===== src/rtl/pipe_cla_adder_if.sv =====
// Bus bundle for pipe_cla_adder: operands, handshakes and results.
// CLA_SUB_EN adds the Sub control bit, captured with the operands.
interface pipe_cla_adder_if #(
    parameter int WIDTH = 16
);
    logic [WIDTH-1:0] A;
    logic [WIDTH-1:0] B;
    logic             Cin;
`ifdef CLA_SUB_EN
    logic             Sub;
`endif
    logic             in_valid;
    logic             in_ready;
    logic [WIDTH-1:0] S;
    logic             Cout;
    logic             GG;
    logic             PG;
    logic             Ovf;
    logic             out_valid;
    logic             out_ready;

`ifdef CLA_SUB_EN
    modport master (
        output A, B, Cin, Sub, in_valid, out_ready,
        input  in_ready, S, Cout, GG, PG, Ovf, out_valid
    );
    modport slave (
        input  A, B, Cin, Sub, in_valid, out_ready,
        output in_ready, S, Cout, GG, PG, Ovf, out_valid
    );
`else
    modport master (
        output A, B, Cin, in_valid, out_ready,
        input  in_ready, S, Cout, GG, PG, Ovf, out_valid
    );
    modport slave (
        input  A, B, Cin, in_valid, out_ready,
        output in_ready, S, Cout, GG, PG, Ovf, out_valid
    );
`endif
endinterface


===== src/rtl/pipe_cla_adder.sv =====
// Pipelined carry-lookahead adder. The word is cut into STAGES slices;
// stage k adds slice k (4-bit CLA groups) using the carry registered by
// stage k-1. Operands are skewed through the pipe and partial sums are
// carried forward so every bit of a result leaves the last stage together.
// in_ready is a global pipeline enable; bubbles are not collapsed.
// Optional feature macro: CLA_SUB_EN (adds Sub: B inverted, Cin as borrow-in).
module pipe_cla_adder #(
    parameter int WIDTH  = 16,
    parameter int STAGES = 4
) (
    input  logic           clk,
    input  logic           rst_n,
    pipe_cla_adder_if.slave bus
);
    localparam int SW   = WIDTH / STAGES;
    localparam int NG   = SW / 4;
    localparam int F_CO = SW;       // slice carry-out
    localparam int F_G  = SW + 1;   // slice generate
    localparam int F_P  = SW + 2;   // slice propagate
    localparam int F_CM = SW + 3;   // carry into slice MSB

    // Adds one slice with 4-bit lookahead groups. Returns
    // {carry_into_msb, P, G, carry_out, sum}.
    function automatic logic [SW+3:0] cla_slice(
        input logic [SW-1:0] a,
        input logic [SW-1:0] b,
        input logic          cin
    );
        logic [SW-1:0] g;
        logic [SW-1:0] p;
        logic [SW:0]   c;
        logic          grp_p;
        logic          blk_g;
        logic          blk_p;
        logic          term;
        logic          acc;
        g     = a & b;
        p     = a ^ b;
        c     = '0;
        c[0]  = cin;
        blk_g = 1'b0;
        blk_p = 1'b1;
        acc   = 1'b0;
        for (int j = 0; j < NG; j++) begin
            for (int i = 0; i < 4; i++) begin
                // generate terms of bits 0..i, each gated by the propagates above it
                acc = 1'b0;
                for (int m = 0; m <= i; m++) begin
                    term = g[4*j+m];
                    for (int n = m + 1; n <= i; n++) begin
                        term = term & p[4*j+n];
                    end
                    acc = acc | term;
                end
                // group carry-in passing all propagates 0..i
                term = c[4*j];
                for (int n = 0; n <= i; n++) begin
                    term = term & p[4*j+n];
                end
                c[4*j+i+1] = acc | term;
            end
            // after i=3, acc is exactly the group generate (no carry-in term)
            grp_p = &p[4*j +: 4];
            blk_g = acc | (grp_p & blk_g);
            blk_p = blk_p & grp_p;
        end
        return {c[SW-1], blk_p, blk_g, c[SW], p ^ c[SW-1:0]};
    endfunction

    logic                            en_s;
    logic [WIDTH-1:0]                b_eff_s;
    logic                            cin_eff_s;
    logic [SW+3:0]                   slice_s;

    logic [STAGES-1:0]               v_q,    v_d;
    logic [STAGES-1:0][WIDTH-1:0]    a_q,    a_d;
    logic [STAGES-1:0][WIDTH-1:0]    b_q,    b_d;
    logic [STAGES-1:0][WIDTH-1:0]    s_q,    s_d;
    logic [STAGES-1:0]               ci_q,   ci_d;
    logic [STAGES-1:0]               cout_q, cout_d;
    logic [STAGES-1:0]               gg_q,   gg_d;
    logic [STAGES-1:0]               pg_q,   pg_d;
    logic [STAGES-1:0]               ovf_q,  ovf_d;
    logic                            unused_ok_s;

`ifdef CLA_SUB_EN
    assign b_eff_s   = bus.B ^ {WIDTH{bus.Sub}};
    assign cin_eff_s = bus.Sub ? !bus.Cin : bus.Cin;
`else
    assign b_eff_s   = bus.B;
    assign cin_eff_s = bus.Cin;
`endif

    // One enable for the whole pipe: move when the output slot is free or being taken.
    assign en_s         = !v_q[STAGES-1] || bus.out_ready;
    assign bus.in_ready = en_s;

    // Next state of every stage: stage 0 from the bus, stage k from stage k-1.
    always_comb begin
        v_d     = v_q;
        a_d     = a_q;
        b_d     = b_q;
        s_d     = s_q;
        ci_d    = ci_q;
        cout_d  = cout_q;
        gg_d    = gg_q;
        pg_d    = pg_q;
        ovf_d   = ovf_q;
        slice_s = '0;

        slice_s   = cla_slice(bus.A[SW-1:0], b_eff_s[SW-1:0], cin_eff_s);
        v_d[0]    = bus.in_valid;
        a_d[0]    = bus.A;
        b_d[0]    = b_eff_s;
        ci_d[0]   = cin_eff_s;
        s_d[0]    = '0;
        s_d[0][SW-1:0] = slice_s[SW-1:0];
        gg_d[0]   = slice_s[F_G];
        pg_d[0]   = slice_s[F_P];
        cout_d[0] = gg_d[0] | (pg_d[0] & ci_d[0]);
        ovf_d[0]  = slice_s[F_CM] ^ cout_d[0];

        for (int k = 1; k < STAGES; k++) begin
            slice_s   = cla_slice(a_q[k-1][k*SW +: SW], b_q[k-1][k*SW +: SW], cout_q[k-1]);
            v_d[k]    = v_q[k-1];
            a_d[k]    = a_q[k-1];
            b_d[k]    = b_q[k-1];
            ci_d[k]   = ci_q[k-1];
            s_d[k]    = s_q[k-1];
            s_d[k][k*SW +: SW] = slice_s[SW-1:0];
            gg_d[k]   = slice_s[F_G] | (slice_s[F_P] & gg_q[k-1]);
            pg_d[k]   = pg_q[k-1] & slice_s[F_P];
            cout_d[k] = gg_d[k] | (pg_d[k] & ci_d[k]);
            ovf_d[k]  = slice_s[F_CM] ^ cout_d[k];
        end
    end

    // Pipeline registers: cleared by reset, advance together on enable, else hold.
    always_ff @(posedge clk or negedge rst_n) begin
        if (!rst_n) begin
            v_q    <= '0;
            a_q    <= '0;
            b_q    <= '0;
            s_q    <= '0;
            ci_q   <= '0;
            cout_q <= '0;
            gg_q   <= '0;
            pg_q   <= '0;
            ovf_q  <= '0;
        end else if (en_s) begin
            v_q    <= v_d;
            a_q    <= a_d;
            b_q    <= b_d;
            s_q    <= s_d;
            ci_q   <= ci_d;
            cout_q <= cout_d;
            gg_q   <= gg_d;
            pg_q   <= pg_d;
            ovf_q  <= ovf_d;
        end else begin
            v_q    <= v_q;
            a_q    <= a_q;
            b_q    <= b_q;
            s_q    <= s_q;
            ci_q   <= ci_q;
            cout_q <= cout_q;
            gg_q   <= gg_q;
            pg_q   <= pg_q;
            ovf_q  <= ovf_q;
        end
    end

    // Results leave straight from the last stage registers.
    assign bus.out_valid = v_q[STAGES-1];
    assign bus.S         = s_q[STAGES-1];
    assign bus.Cout      = cout_q[STAGES-1];
    assign bus.GG        = gg_q[STAGES-1];
    assign bus.PG        = pg_q[STAGES-1];
    assign bus.Ovf       = ovf_q[STAGES-1];

    // Operand bits behind their slice and early-stage overflow taps are never consumed.
    assign unused_ok_s = ^{a_q, b_q, ci_q, ovf_q};

endmodule


===== src/flat_wrapper.sv =====
// flat-port wrapper written by rule: the top's interface ports become plain ports
module pipe_cla_adder_flat 
#(
    parameter int WIDTH  = 16,
    parameter int STAGES = 4
)
  (clk, rst_n, bus_A, bus_B, bus_Cin, bus_in_valid, bus_out_ready, bus_in_ready, bus_S, bus_Cout, bus_GG, bus_PG, bus_Ovf, bus_out_valid);
  pipe_cla_adder_if #(.WIDTH(WIDTH)) bus_i ();
  input  logic clk;
  input  logic rst_n;
  input wire logic [$bits(bus_i.A)-1:0] bus_A;
  input wire logic [$bits(bus_i.B)-1:0] bus_B;
  input wire logic [$bits(bus_i.Cin)-1:0] bus_Cin;
  input wire logic [$bits(bus_i.in_valid)-1:0] bus_in_valid;
  input wire logic [$bits(bus_i.out_ready)-1:0] bus_out_ready;
  output wire logic [$bits(bus_i.in_ready)-1:0] bus_in_ready;
  output wire logic [$bits(bus_i.S)-1:0] bus_S;
  output wire logic [$bits(bus_i.Cout)-1:0] bus_Cout;
  output wire logic [$bits(bus_i.GG)-1:0] bus_GG;
  output wire logic [$bits(bus_i.PG)-1:0] bus_PG;
  output wire logic [$bits(bus_i.Ovf)-1:0] bus_Ovf;
  output wire logic [$bits(bus_i.out_valid)-1:0] bus_out_valid;
  assign bus_i.A = bus_A;
  assign bus_i.B = bus_B;
  assign bus_i.Cin = bus_Cin;
  assign bus_i.in_valid = bus_in_valid;
  assign bus_i.out_ready = bus_out_ready;
  assign bus_in_ready = bus_i.in_ready;
  assign bus_S = bus_i.S;
  assign bus_Cout = bus_i.Cout;
  assign bus_GG = bus_i.GG;
  assign bus_PG = bus_i.PG;
  assign bus_Ovf = bus_i.Ovf;
  assign bus_out_valid = bus_i.out_valid;
  pipe_cla_adder #(.WIDTH(WIDTH), .STAGES(STAGES)) u_core (.clk(clk), .rst_n(rst_n), .bus(bus_i));
endmodule

===== config.mk =====
export PLATFORM = ihp-sg13g2
export DESIGN_NAME = pipe_cla_adder_flat
export DESIGN_NICKNAME = d
export VERILOG_FILES = /design/src/rtl/pipe_cla_adder_if.sv /design/src/rtl/pipe_cla_adder.sv /design/src/flat_wrapper.sv
export SDC_FILE = /design/constraint.sdc
export NUM_CORES = 1
export LEC_CHECK = 0
export ABC_AREA = 0
export BUFFER_PORTS_ARGS = -buffer_cell sg13g2_buf_2
export CAP_MARGIN = 5
export CORE_MARGIN = 20
export CORE_UTILIZATION = 50
export CTS_BUF_LIST = sg13g2_buf_4
export DETAILED_ROUTE_END_ITERATION = 8
export PLACE_DENSITY = 0.71
export SYNTH_ARGS = -nofsm -noshare
export SYNTH_HDL_FRONTEND = slang
export SYNTH_SLANG_ARGS = --single-unit

===== constraint.sdc =====
create_clock -name clk -period 1.1 [get_ports clk]
set_input_delay 0.165 -clock clk [delete_from_list [all_inputs] [get_ports clk]]
set_output_delay 0.165 -clock clk [all_outputs]
set_load 0.02 [all_outputs]

==> results.toml, run 1 <==
[outcome]
outcome = "finished, violations left"
failed_checks = "fanout limit"

[drt]
ant_nets = 0
dr.pass1.iters = 4
vias_per_cell = 5.97
wl_per_cell_um = 25.5
drc = 0
vias = 3087
wl_um = 13200
drt_iter0_drc = 138

[critical_path]
path_max_fanout = 4
critPathCaptureType = "flip-flop"
cp.required_ns = 1.28
reg2reg_depth = 7
crit_type = "reg -> reg"
timing.rr.start = "u_core.b_d[40]"
worst_r2r_endpoint = "u_core.s_d[59]"
reg2reg_slack_ns = 0.01
worstPathArrival_ns = 1.27
critPathLaunchType = "flip-flop"

[global_routing]
grt_pass1_wl_um = 20600
grt_start_max_net_pins = 17
grt_pass1_vias = 3244
grt_use_total_pct = 6.13
grt_overflow_total = 0
antenna_found_initial = 0

[hold_path]
holdPathEnd = "u_core.b_d[21]"
hold_path.class = "in -> reg"
whs_path_depth = 3
hold_start = "bus_B[5]"

[cts]
cts_tree = "built"
cts_sinks = 108
clk_latency_ns = 0.29
root_buffer = "buf_4"
postCtsHoldBufs = 0
clk_path_buf_depth = 2
cts_buffers = 17
clk_pin_slew_ns = 0.05
htree_levels = 4

[flow_run]
cap_violations = 0

[sta]
fmax_ghz = 0.920
drv_fanout = 1
period_share_pct = 98.9
fin_skew_ns = 0.00467
rsz0062_at_grt = "yes"
tns_ns = 0
max_slew_margin_pct = 86.4
setup_viol = 0
min_period_ns = 1.09
worst_pin_slew_ns = 0.342
whs_ns = 0.0277
timing.final.hold_violations = 0
drv_slew = 0

[cells_and_area]
diodes = 0
fillers = 865
drive_above_1_share_pct = 21.7
fin_nets = 552
area_growth_pct = 14.9
stdcell_area_mm2 = 0.0100

[yosys]
synth_seq_area_share_pct = 60.7
netlist-cell-type-count = 25
yosys-top-cells-area = "dfrbpq_1 (61%), mux2_1 (17%), xnor2_1 (4.2%)"
yosys.area.top_type = "dfrbpq_1"
synth_most_common_cell = "dfrbpq_1"
synth_nets = 429
synth_cells = 392
netlist_area_mm2 = 0.00872
synth_commonest_cells = "dfrbpq_1 (108), mux2_1 (81), a21oi_1 (33), nand2_1 (27), o21ai_1 (27)"
synth_ff_type = "dfrbpq_1"
synth_top_area_share_pct = 60.7
ys_ff_latch = 108
avgSynthCellArea_um2 = 22.2
synth_warnings = 1

[floorplanning]
initial_utilization_pct = 51.6
ios = 59
fp.dieH_um = 172
rows = 34
die_w_um = 172
nWellTaps = 0
die_area_mm2 = 0.0296
core_area_mm2 = 0.0169

[pwr]
peakVddDrop_v = 0.0124
powerDensity_mw_per_mm2 = 1340
fin_total_pwr_mw = 13.5
leakage_nw = 493

[placed_design]
port_buffers = 58
place_hpwl_um = 9860
placed_area_mm2 = 0.00950
globalplace.congestion = 0.490
==> final cells by class <==
type                            count  area, um2  area share, %
Multi-Input combinational cell    251       3190           31.8
Sequential cell                   108       5300           52.8
Clock buffer                       17        247           2.46
Clock inverter                      4       21.8          0.217
Inverter                           10       56.2          0.561
Timing Repair Buffer              127       1210           12.1
==> stage by stage <==
stage                     utilization (%)  instances  worst slack, ns
after detailed placement             56.2        481           0.0283
after CTS                            58.1        504          0.00124
final                                59.3        517           0.0125
after global placement               56.2        481           0.0618
after global routing                 59.3        517          -0.0309
after floorplan                         -        392           0.0925
==> worst max path at each step <==
stage,cells past startpoint,start,slack [ns],endpoint
finish,7,u_core.b_d[40],0.01,u_core.s_d[59]
global route,7,u_core.b_d[40],-0.03,u_core.s_d[59]
CTS,5,u_core.v_q[3],0.001,bus_in_ready
detailed placement,6,u_core.b_d[20],0.03,u_core.s_d[39]
global placement,7,bus_B[0],0.06,u_core.s_d[19]
floorplan,7,u_core.b_d[20],0.09,u_core.s_d[39]
==> per-layer routing <==
metal	part of all wire [%]	global-route usage, %	wire, um
Metal5	0	0	0
Metal4	1.8	0.0468	232
Metal3	42	9.50	5580
Metal2	56	15.7	7380
==> cells in the final DEF (no fill, tap or decap), drive strengths merged <==
master,count
a21o,2
a21oi,33
a221oi,2
a22oi,4
and2,2
buf,144
dfrbpq,108
inv,14
mux2,82
nand2,27
nand2b,2
nand3,4
nor2,23
nor2b,1
nor3,2
nor4,3
o21ai,27
or2,3
or3,1
xnor2,25
xor2,8
==> what timing repair did <==
action                                  in CTS  in global routing
endpoints found under the hold margin        0                  0
endpoints found under the setup margin       1                 11
gates resized for setup                      7                 14
pin swaps                                    0                  6
setup buffers                                2                 13
==> flip-flops by register name, indices dropped and copies added, names as in the netlist <==
| signal | cells |
|---|---|
| u_core.a_d | 24 |
| u_core.b_d | 24 |
| u_core.bus.S | 16 |
| u_core.ci_q | 3 |
| u_core.cout_q | 4 |
| u_core.gg_q | 4 |
| u_core.ovf_q | 1 |
| u_core.pg_q | 4 |
| u_core.s_d | 24 |
| u_core.v_q | 4 |
==> cells by family after synthesis <==
family / count (synthesis) / share of synthesized area (%)
mux: 82 / 17.1
simple gates: 68 / 6.14
xor+xnor: 33 / 5.49
flops: 108 / 60.7
compound gates: 68 / 7.36
buf+inv: 33 / 3.25
==> power by group <==
| group | switching (mW) | internal (mW) |
|---|---|---|
| logic | 1.79 | 2.13 |
| registers | 0.680 | 7.49 |
| clock network | 0.794 | 0.577 |
| total | 3.27 | 10.2 |
==> worst max-delay path, cell delays in order (launching register included) <==
cell	delay, ns
dfrbpq_1	0.20
o21ai_1	0.11
buf_1	0.11
nand3_1	0.08
o21ai_1	0.11
a21oi_2	0.12
xnor2_1	0.12
mux2_1	0.13
(Power assumes the default switching activity.)
==> run 2: changes to the inputs <==
- BUFFER_PORTS_ARGS: -buffer_cell sg13g2_buf_2 -> -buffer_cell sg13g2_buf_4
==> results.toml, run 2 (synthesized netlist as in run 1, its figures left out) <==
[global_routing]
grt_use_total_pct = 6.16
grt_pass1_vias = 3294
grt_overflow_total = 0
grt_pass1_wl_um = 20700
grt_start_max_net_pins = 17
antenna_found_initial = 0

[floorplanning]
fp.dieH_um = 172
initial_utilization_pct = 51.6
ios = 59
die_area_mm2 = 0.0296
nWellTaps = 0
core_area_mm2 = 0.0169
rows = 34
die_w_um = 172

[outcome]
failed_checks = "fanout limit"
outcome = "finished, violations left"

[flow_run]
cap_violations = 0

[cells_and_area]
layout_common_cells = "dfrbpq_1 (101), mux2_1 (81), buf_4 (75)"
diodes = 0
final_cells = 522
final_common_cell = "dfrbpq_1"
drive_above_1_share_pct = 21.6
area_growth_pct = 19.1
fin_nets = 557

[cts]
cts_buffers = 17
clk_path_buf_depth = 2
clk_pin_slew_ns = 0.05
root_buffer = "buf_4"
clk_latency_ns = 0.30
cts_sinks = 108
cts_tree = "built"
htree_levels = 4
postCtsHoldBufs = 0

[pwr]
netSwitchingPower_mw = 3.24
clkPwrFrac_pct = 9.9
swShare_pct = 23.7
pwr-share-comb_pct = 30.3
powerDensity_mw_per_mm2 = 1320
leakage_nw = 489
sequentialPowerShare_pct = 59.8
fin_total_pwr_mw = 13.7
power.internal_mw = 10.5
peakVddDrop_v = 0.0373

[sta]
setup_viol = 0
fin_skew_ns = 0.00638
min_period_ns = 1.06
worst_pin_slew_ns = 0.261
period_share_pct = 96.0
fmax_ghz = 0.947
drv_fanout = 1
whs_ns = 0.0264
drv_slew = 0
max_slew_margin_pct = 89.6
timing.final.hold_violations = 0
rsz0062_at_grt = "yes"
fin_ws_ns = 0.0435

[drt]
wl_um = 13000
vias_per_cell = 6.03
drt_iter0_drc = 97
drc = 0
wl_metal4_um = 267
wl_per_cell_um = 24.8
vias = 3149
maxUsedRoutingLayer = "Metal5"
ant_nets = 0
dr.pass1.iters = 4
dr_wl_metal3_um = 5620
wl_metal2_um = 7060

[critical_path]
critPathCaptureType = "flip-flop"
cp.required_ns = 1.26
critPathLaunchType = "flip-flop"
reg2reg_depth = 6
worstPathArrival_ns = 1.22
crit_type = "reg -> reg"
path_max_fanout = 6

[placed_design]
place_hpwl_um = 9880
dp_slack_ns = 0.0185
globalplace.congestion = 0.495
placedCellCount = 479
port_buffers = 58

[hold_path]
whs_path_depth = 3
hold_path.class = "in -> reg"
-- run 2: worst max-delay path, cell delays in order, from the launching register on --
cell      delay (ns)
dfrbpq_2        0.22
xnor2_1         0.14
nor2_2          0.06
a221oi_1        0.17
o21ai_1         0.12
xor2_1          0.11
o21ai_1         0.10
-- run 2: cell type report --
| cell class | count | area, um2 |
|---|---|---|
| clock inverter | 4 | 21.8 |
| fill | 795 | 6520 |
| clock buffer | 17 | 247 |
| timing repair buffer | 132 | 1590 |
| multi-input combinational | 251 | 3170 |
| inverter | 10 | 56.2 |
| sequential | 108 | 5300 |
-- run 2: path summary, 6_finish.rpt --
check	start	to	slack, ns
worst min register to register	u_core.bus.S[15]	u_core.bus.S[15]	0.29
worst max register to register	u_core.b_d[60]	u_core.ovf_q[3]	0.04
min in group asynchronous	rst_n	u_core.s_d[53]	0.10
max in group asynchronous	rst_n	u_core.a_d[60]	0.64
worst min-delay path	bus_B[5]	u_core.b_d[21]	0.03
worst max-delay path	u_core.b_d[60]	u_core.ovf_q[3]	0.04
-- run 2: power by group through the flow --
stage	clock network [mW]	logic (mW)	registers [mW]
detailed placement	0	3.92	8.26
floorplan	0	2.66	8.18
finish	1.36	4.15	8.19
CTS	1.40	3.96	8.20
global route	1.53	4.54	8.34
global placement	0	3.83	8.22
-- run 2: routing by layer --
| layer | vias to the layer above | global-route usage (%) |
|---|---|---|
| Metal2 | 1397 | 15.6 |
| Metal4 | 3 | 0 |
| Metal3 | 49 | 9.72 |
| Metal5 | - | 0 |
| Metal1 | 1700 | - |
-- run 2: through the flow --
step                      cell area (um2)  util, %  TNS, ns
after detailed placement             9860     58.3        0
after floorplan                      8720        -        0
after global routing                10400     61.4   -0.168
final                               10400     61.4        0
after CTS                           10200     60.1        0
after global placement               9860     58.3        0
-- run 2: timing repair --
action / in CTS / in global routing
gates resized for setup: 5 / 16
setup buffers: 2 / 20
pin swaps: 1 / 12
setup endpoints to repair: 2 / 10
endpoints found under the hold margin: 0 / 0
==> run 3: changes to the inputs <==
- CTS_BUF_LIST: sg13g2_buf_4 -> sg13g2_buf_4 sg13g2_buf_8 sg13g2_buf_16
==> results.toml, run 3 (synthesized netlist as in run 1, its figures left out) <==
[global_routing]
grt_use_total_pct = 6.42
grt_start_max_net_pins = 17
grt_pass1_vias = 3423
grt_overflow_total = 0
groute.layer.metal4.usage_pct = 0
antenna_found_initial = 0
grt-busiest-layer = "Metal2"
globalRoutemetal2Util_pct = 16.7
grtUsagemetal3_pct = 9.79
grt_pass1_wl_um = 21600

[outcome]
outcome = "finished, violations left"
failed_checks = "fanout limit, setup timing"

[drt]
vias_per_cell = 6.01
wl_per_cell_um = 24.8
drt_iter0_drc = 111
dr.pass1.iters = 4
vias = 3268
drc = 0
ant_nets = 0
wl_um = 13500

[sta]
fin_ws_ns = -0.0932
drv_slew = 0
rsz0062_at_grt = "yes"
max_slew_margin_pct = 86.7
period_share_pct = 108
worst_pin_slew_ns = 0.334
drv_fanout = 1
fin_skew_ns = 0.00207
setup_viol = 2
timing.final.hold_violations = 0
min_period_ns = 1.19
fmax_ghz = 0.838

[critical_path]
worstPathArrival_ns = 1.03
cp.required_ns = 0.94
path_max_fanout = 2
critPathLaunchType = "flip-flop"
crit_type = "reg -> out"
critPathCaptureType = "primary output"

[cts]
cts_sinks = 108
clk_pin_slew_ns = 0.04
cts_tree = "built"
root_buffer = "buf_4"
clk_path_buf_depth = 2
cts_buffers = 17
htree_levels = 4
clk_latency_ns = 0.46

[hold_path]
hold_path.class = "in -> reg"

[floorplanning]
initial_utilization_pct = 51.6
nWellTaps = 0
die_area_mm2 = 0.0296
rows = 34
core_area_mm2 = 0.0169
ios = 59
fp.dieH_um = 172
die_w_um = 172

[cells_and_area]
layout_common_cells = "dfrbpq_1 (103), mux2_1 (81), buf_4 (64)"
final_cells = 544
fin_nets = 579
diodes = 0
area_growth_pct = 30.0
final_common_cell = "dfrbpq_1"
fillers = 709
drive_above_1_share_pct = 20.8

[placed_design]
placedCellCount = 479
globalplace.congestion = 0.495
dp_slack_ns = 0.0185
port_buffers = 58
place_hpwl_um = 9880

[flow_run]
cap_violations = 0

[pwr]
leakage_nw = 462
peakVddDrop_v = 0.0159
powerDensity_mw_per_mm2 = 1390
==> run 3: changes by cell type in the layout (fill, tap and decap cells not counted), sizes merged <==
cell | previous run | this run
buf | 149 | 142
dlygate4sd3 | 0 | 29
==> run 3: metrics by stage <==
| stage | power [mW] | instance area [um2] | hold slack, ns | setup TNS [ns] | util [%] |
|---|---|---|---|---|---|
| 2_1_floorplan | 10.8 | 8720 | 0.261 | 0 | - |
| 3_3_place_gp | 12.0 | 9860 | 0.275 | 0 | 58.3 |
| 3_5_place_dp | 12.2 | 9860 | 0.280 | 0 | 58.3 |
| 4_1_cts | 15.7 | 11200 | 0.0125 | -0.106 | 66.3 |
| 5_1_grt | 16.5 | 11300 | 0.00818 | -0.484 | 67.0 |
| 6_report | 15.7 | 11300 | 0.0191 | -0.104 | 67.0 |
==> run 3: final timing paths <==
| path | startpoint | to | cells after the start | slack, ns |
|---|---|---|---|---|
| min in group asynchronous | rst_n | u_core.s_d[53] | 2 | 0.30 |
| setup reg to reg | u_core.b_d[20] | u_core.s_d[37] | 9 | -0.01 |
| max in group asynchronous | rst_n | u_core.a_d[30] | 4 | 0.43 |
| hold reg to reg | u_core.bus.S[15] | u_core.bus.S[15] | 2 | 0.29 |
| hold / removal | bus_A[2] | u_core.gg_q[0] | 3 | 0.02 |
| setup / recovery | u_core.v_q[3] | bus_in_ready | 5 | -0.09 |
==> run 3: power breakdown <==
part	switching, mW	internal (mW)
combinational	1.80	2.43
clock	1.06	2.23
sequential	0.697	7.51
==> run 3: critical path: stages, from the launching register on <==
cell and delay (ns):
dfrbpq_1 0.18, nor2b_2 0.12, inv_2 0.05, buf_8 0.08, buf_16 0.07, buf_16 0.07
==> run 3: cell type report <==
type	count	area, um2	share of cell area [%]
Clock buffer	17	740	6.53
Clock inverter	4	21.8	0.192
Inverter	10	56.2	0.496
Sequential cell	108	5300	46.8
Multi-Input combinational cell	251	3160	27.9
Timing Repair Buffer	154	2050	18.1
==> run 3: repair_timing <==
| item | 4_1_cts | 5_1_grt |
|---|---|---|
| endpoints found under the hold margin | 30 | 0 |
| gates resized for setup | 8 | 18 |
| pin swaps | 0 | 13 |
| cloned | 0 | 0 |
| endpoints found under the setup margin | 1 | 17 |
| setup buffers | 5 | 10 |
| hold buffers | 29 | 0 |
==> run 3: metal layers <==
layer,wire (um),up-vias
Metal1,-,1755
Metal3,5650,53
Metal5,0,-
Metal2,7600,1460
Metal4,262,0
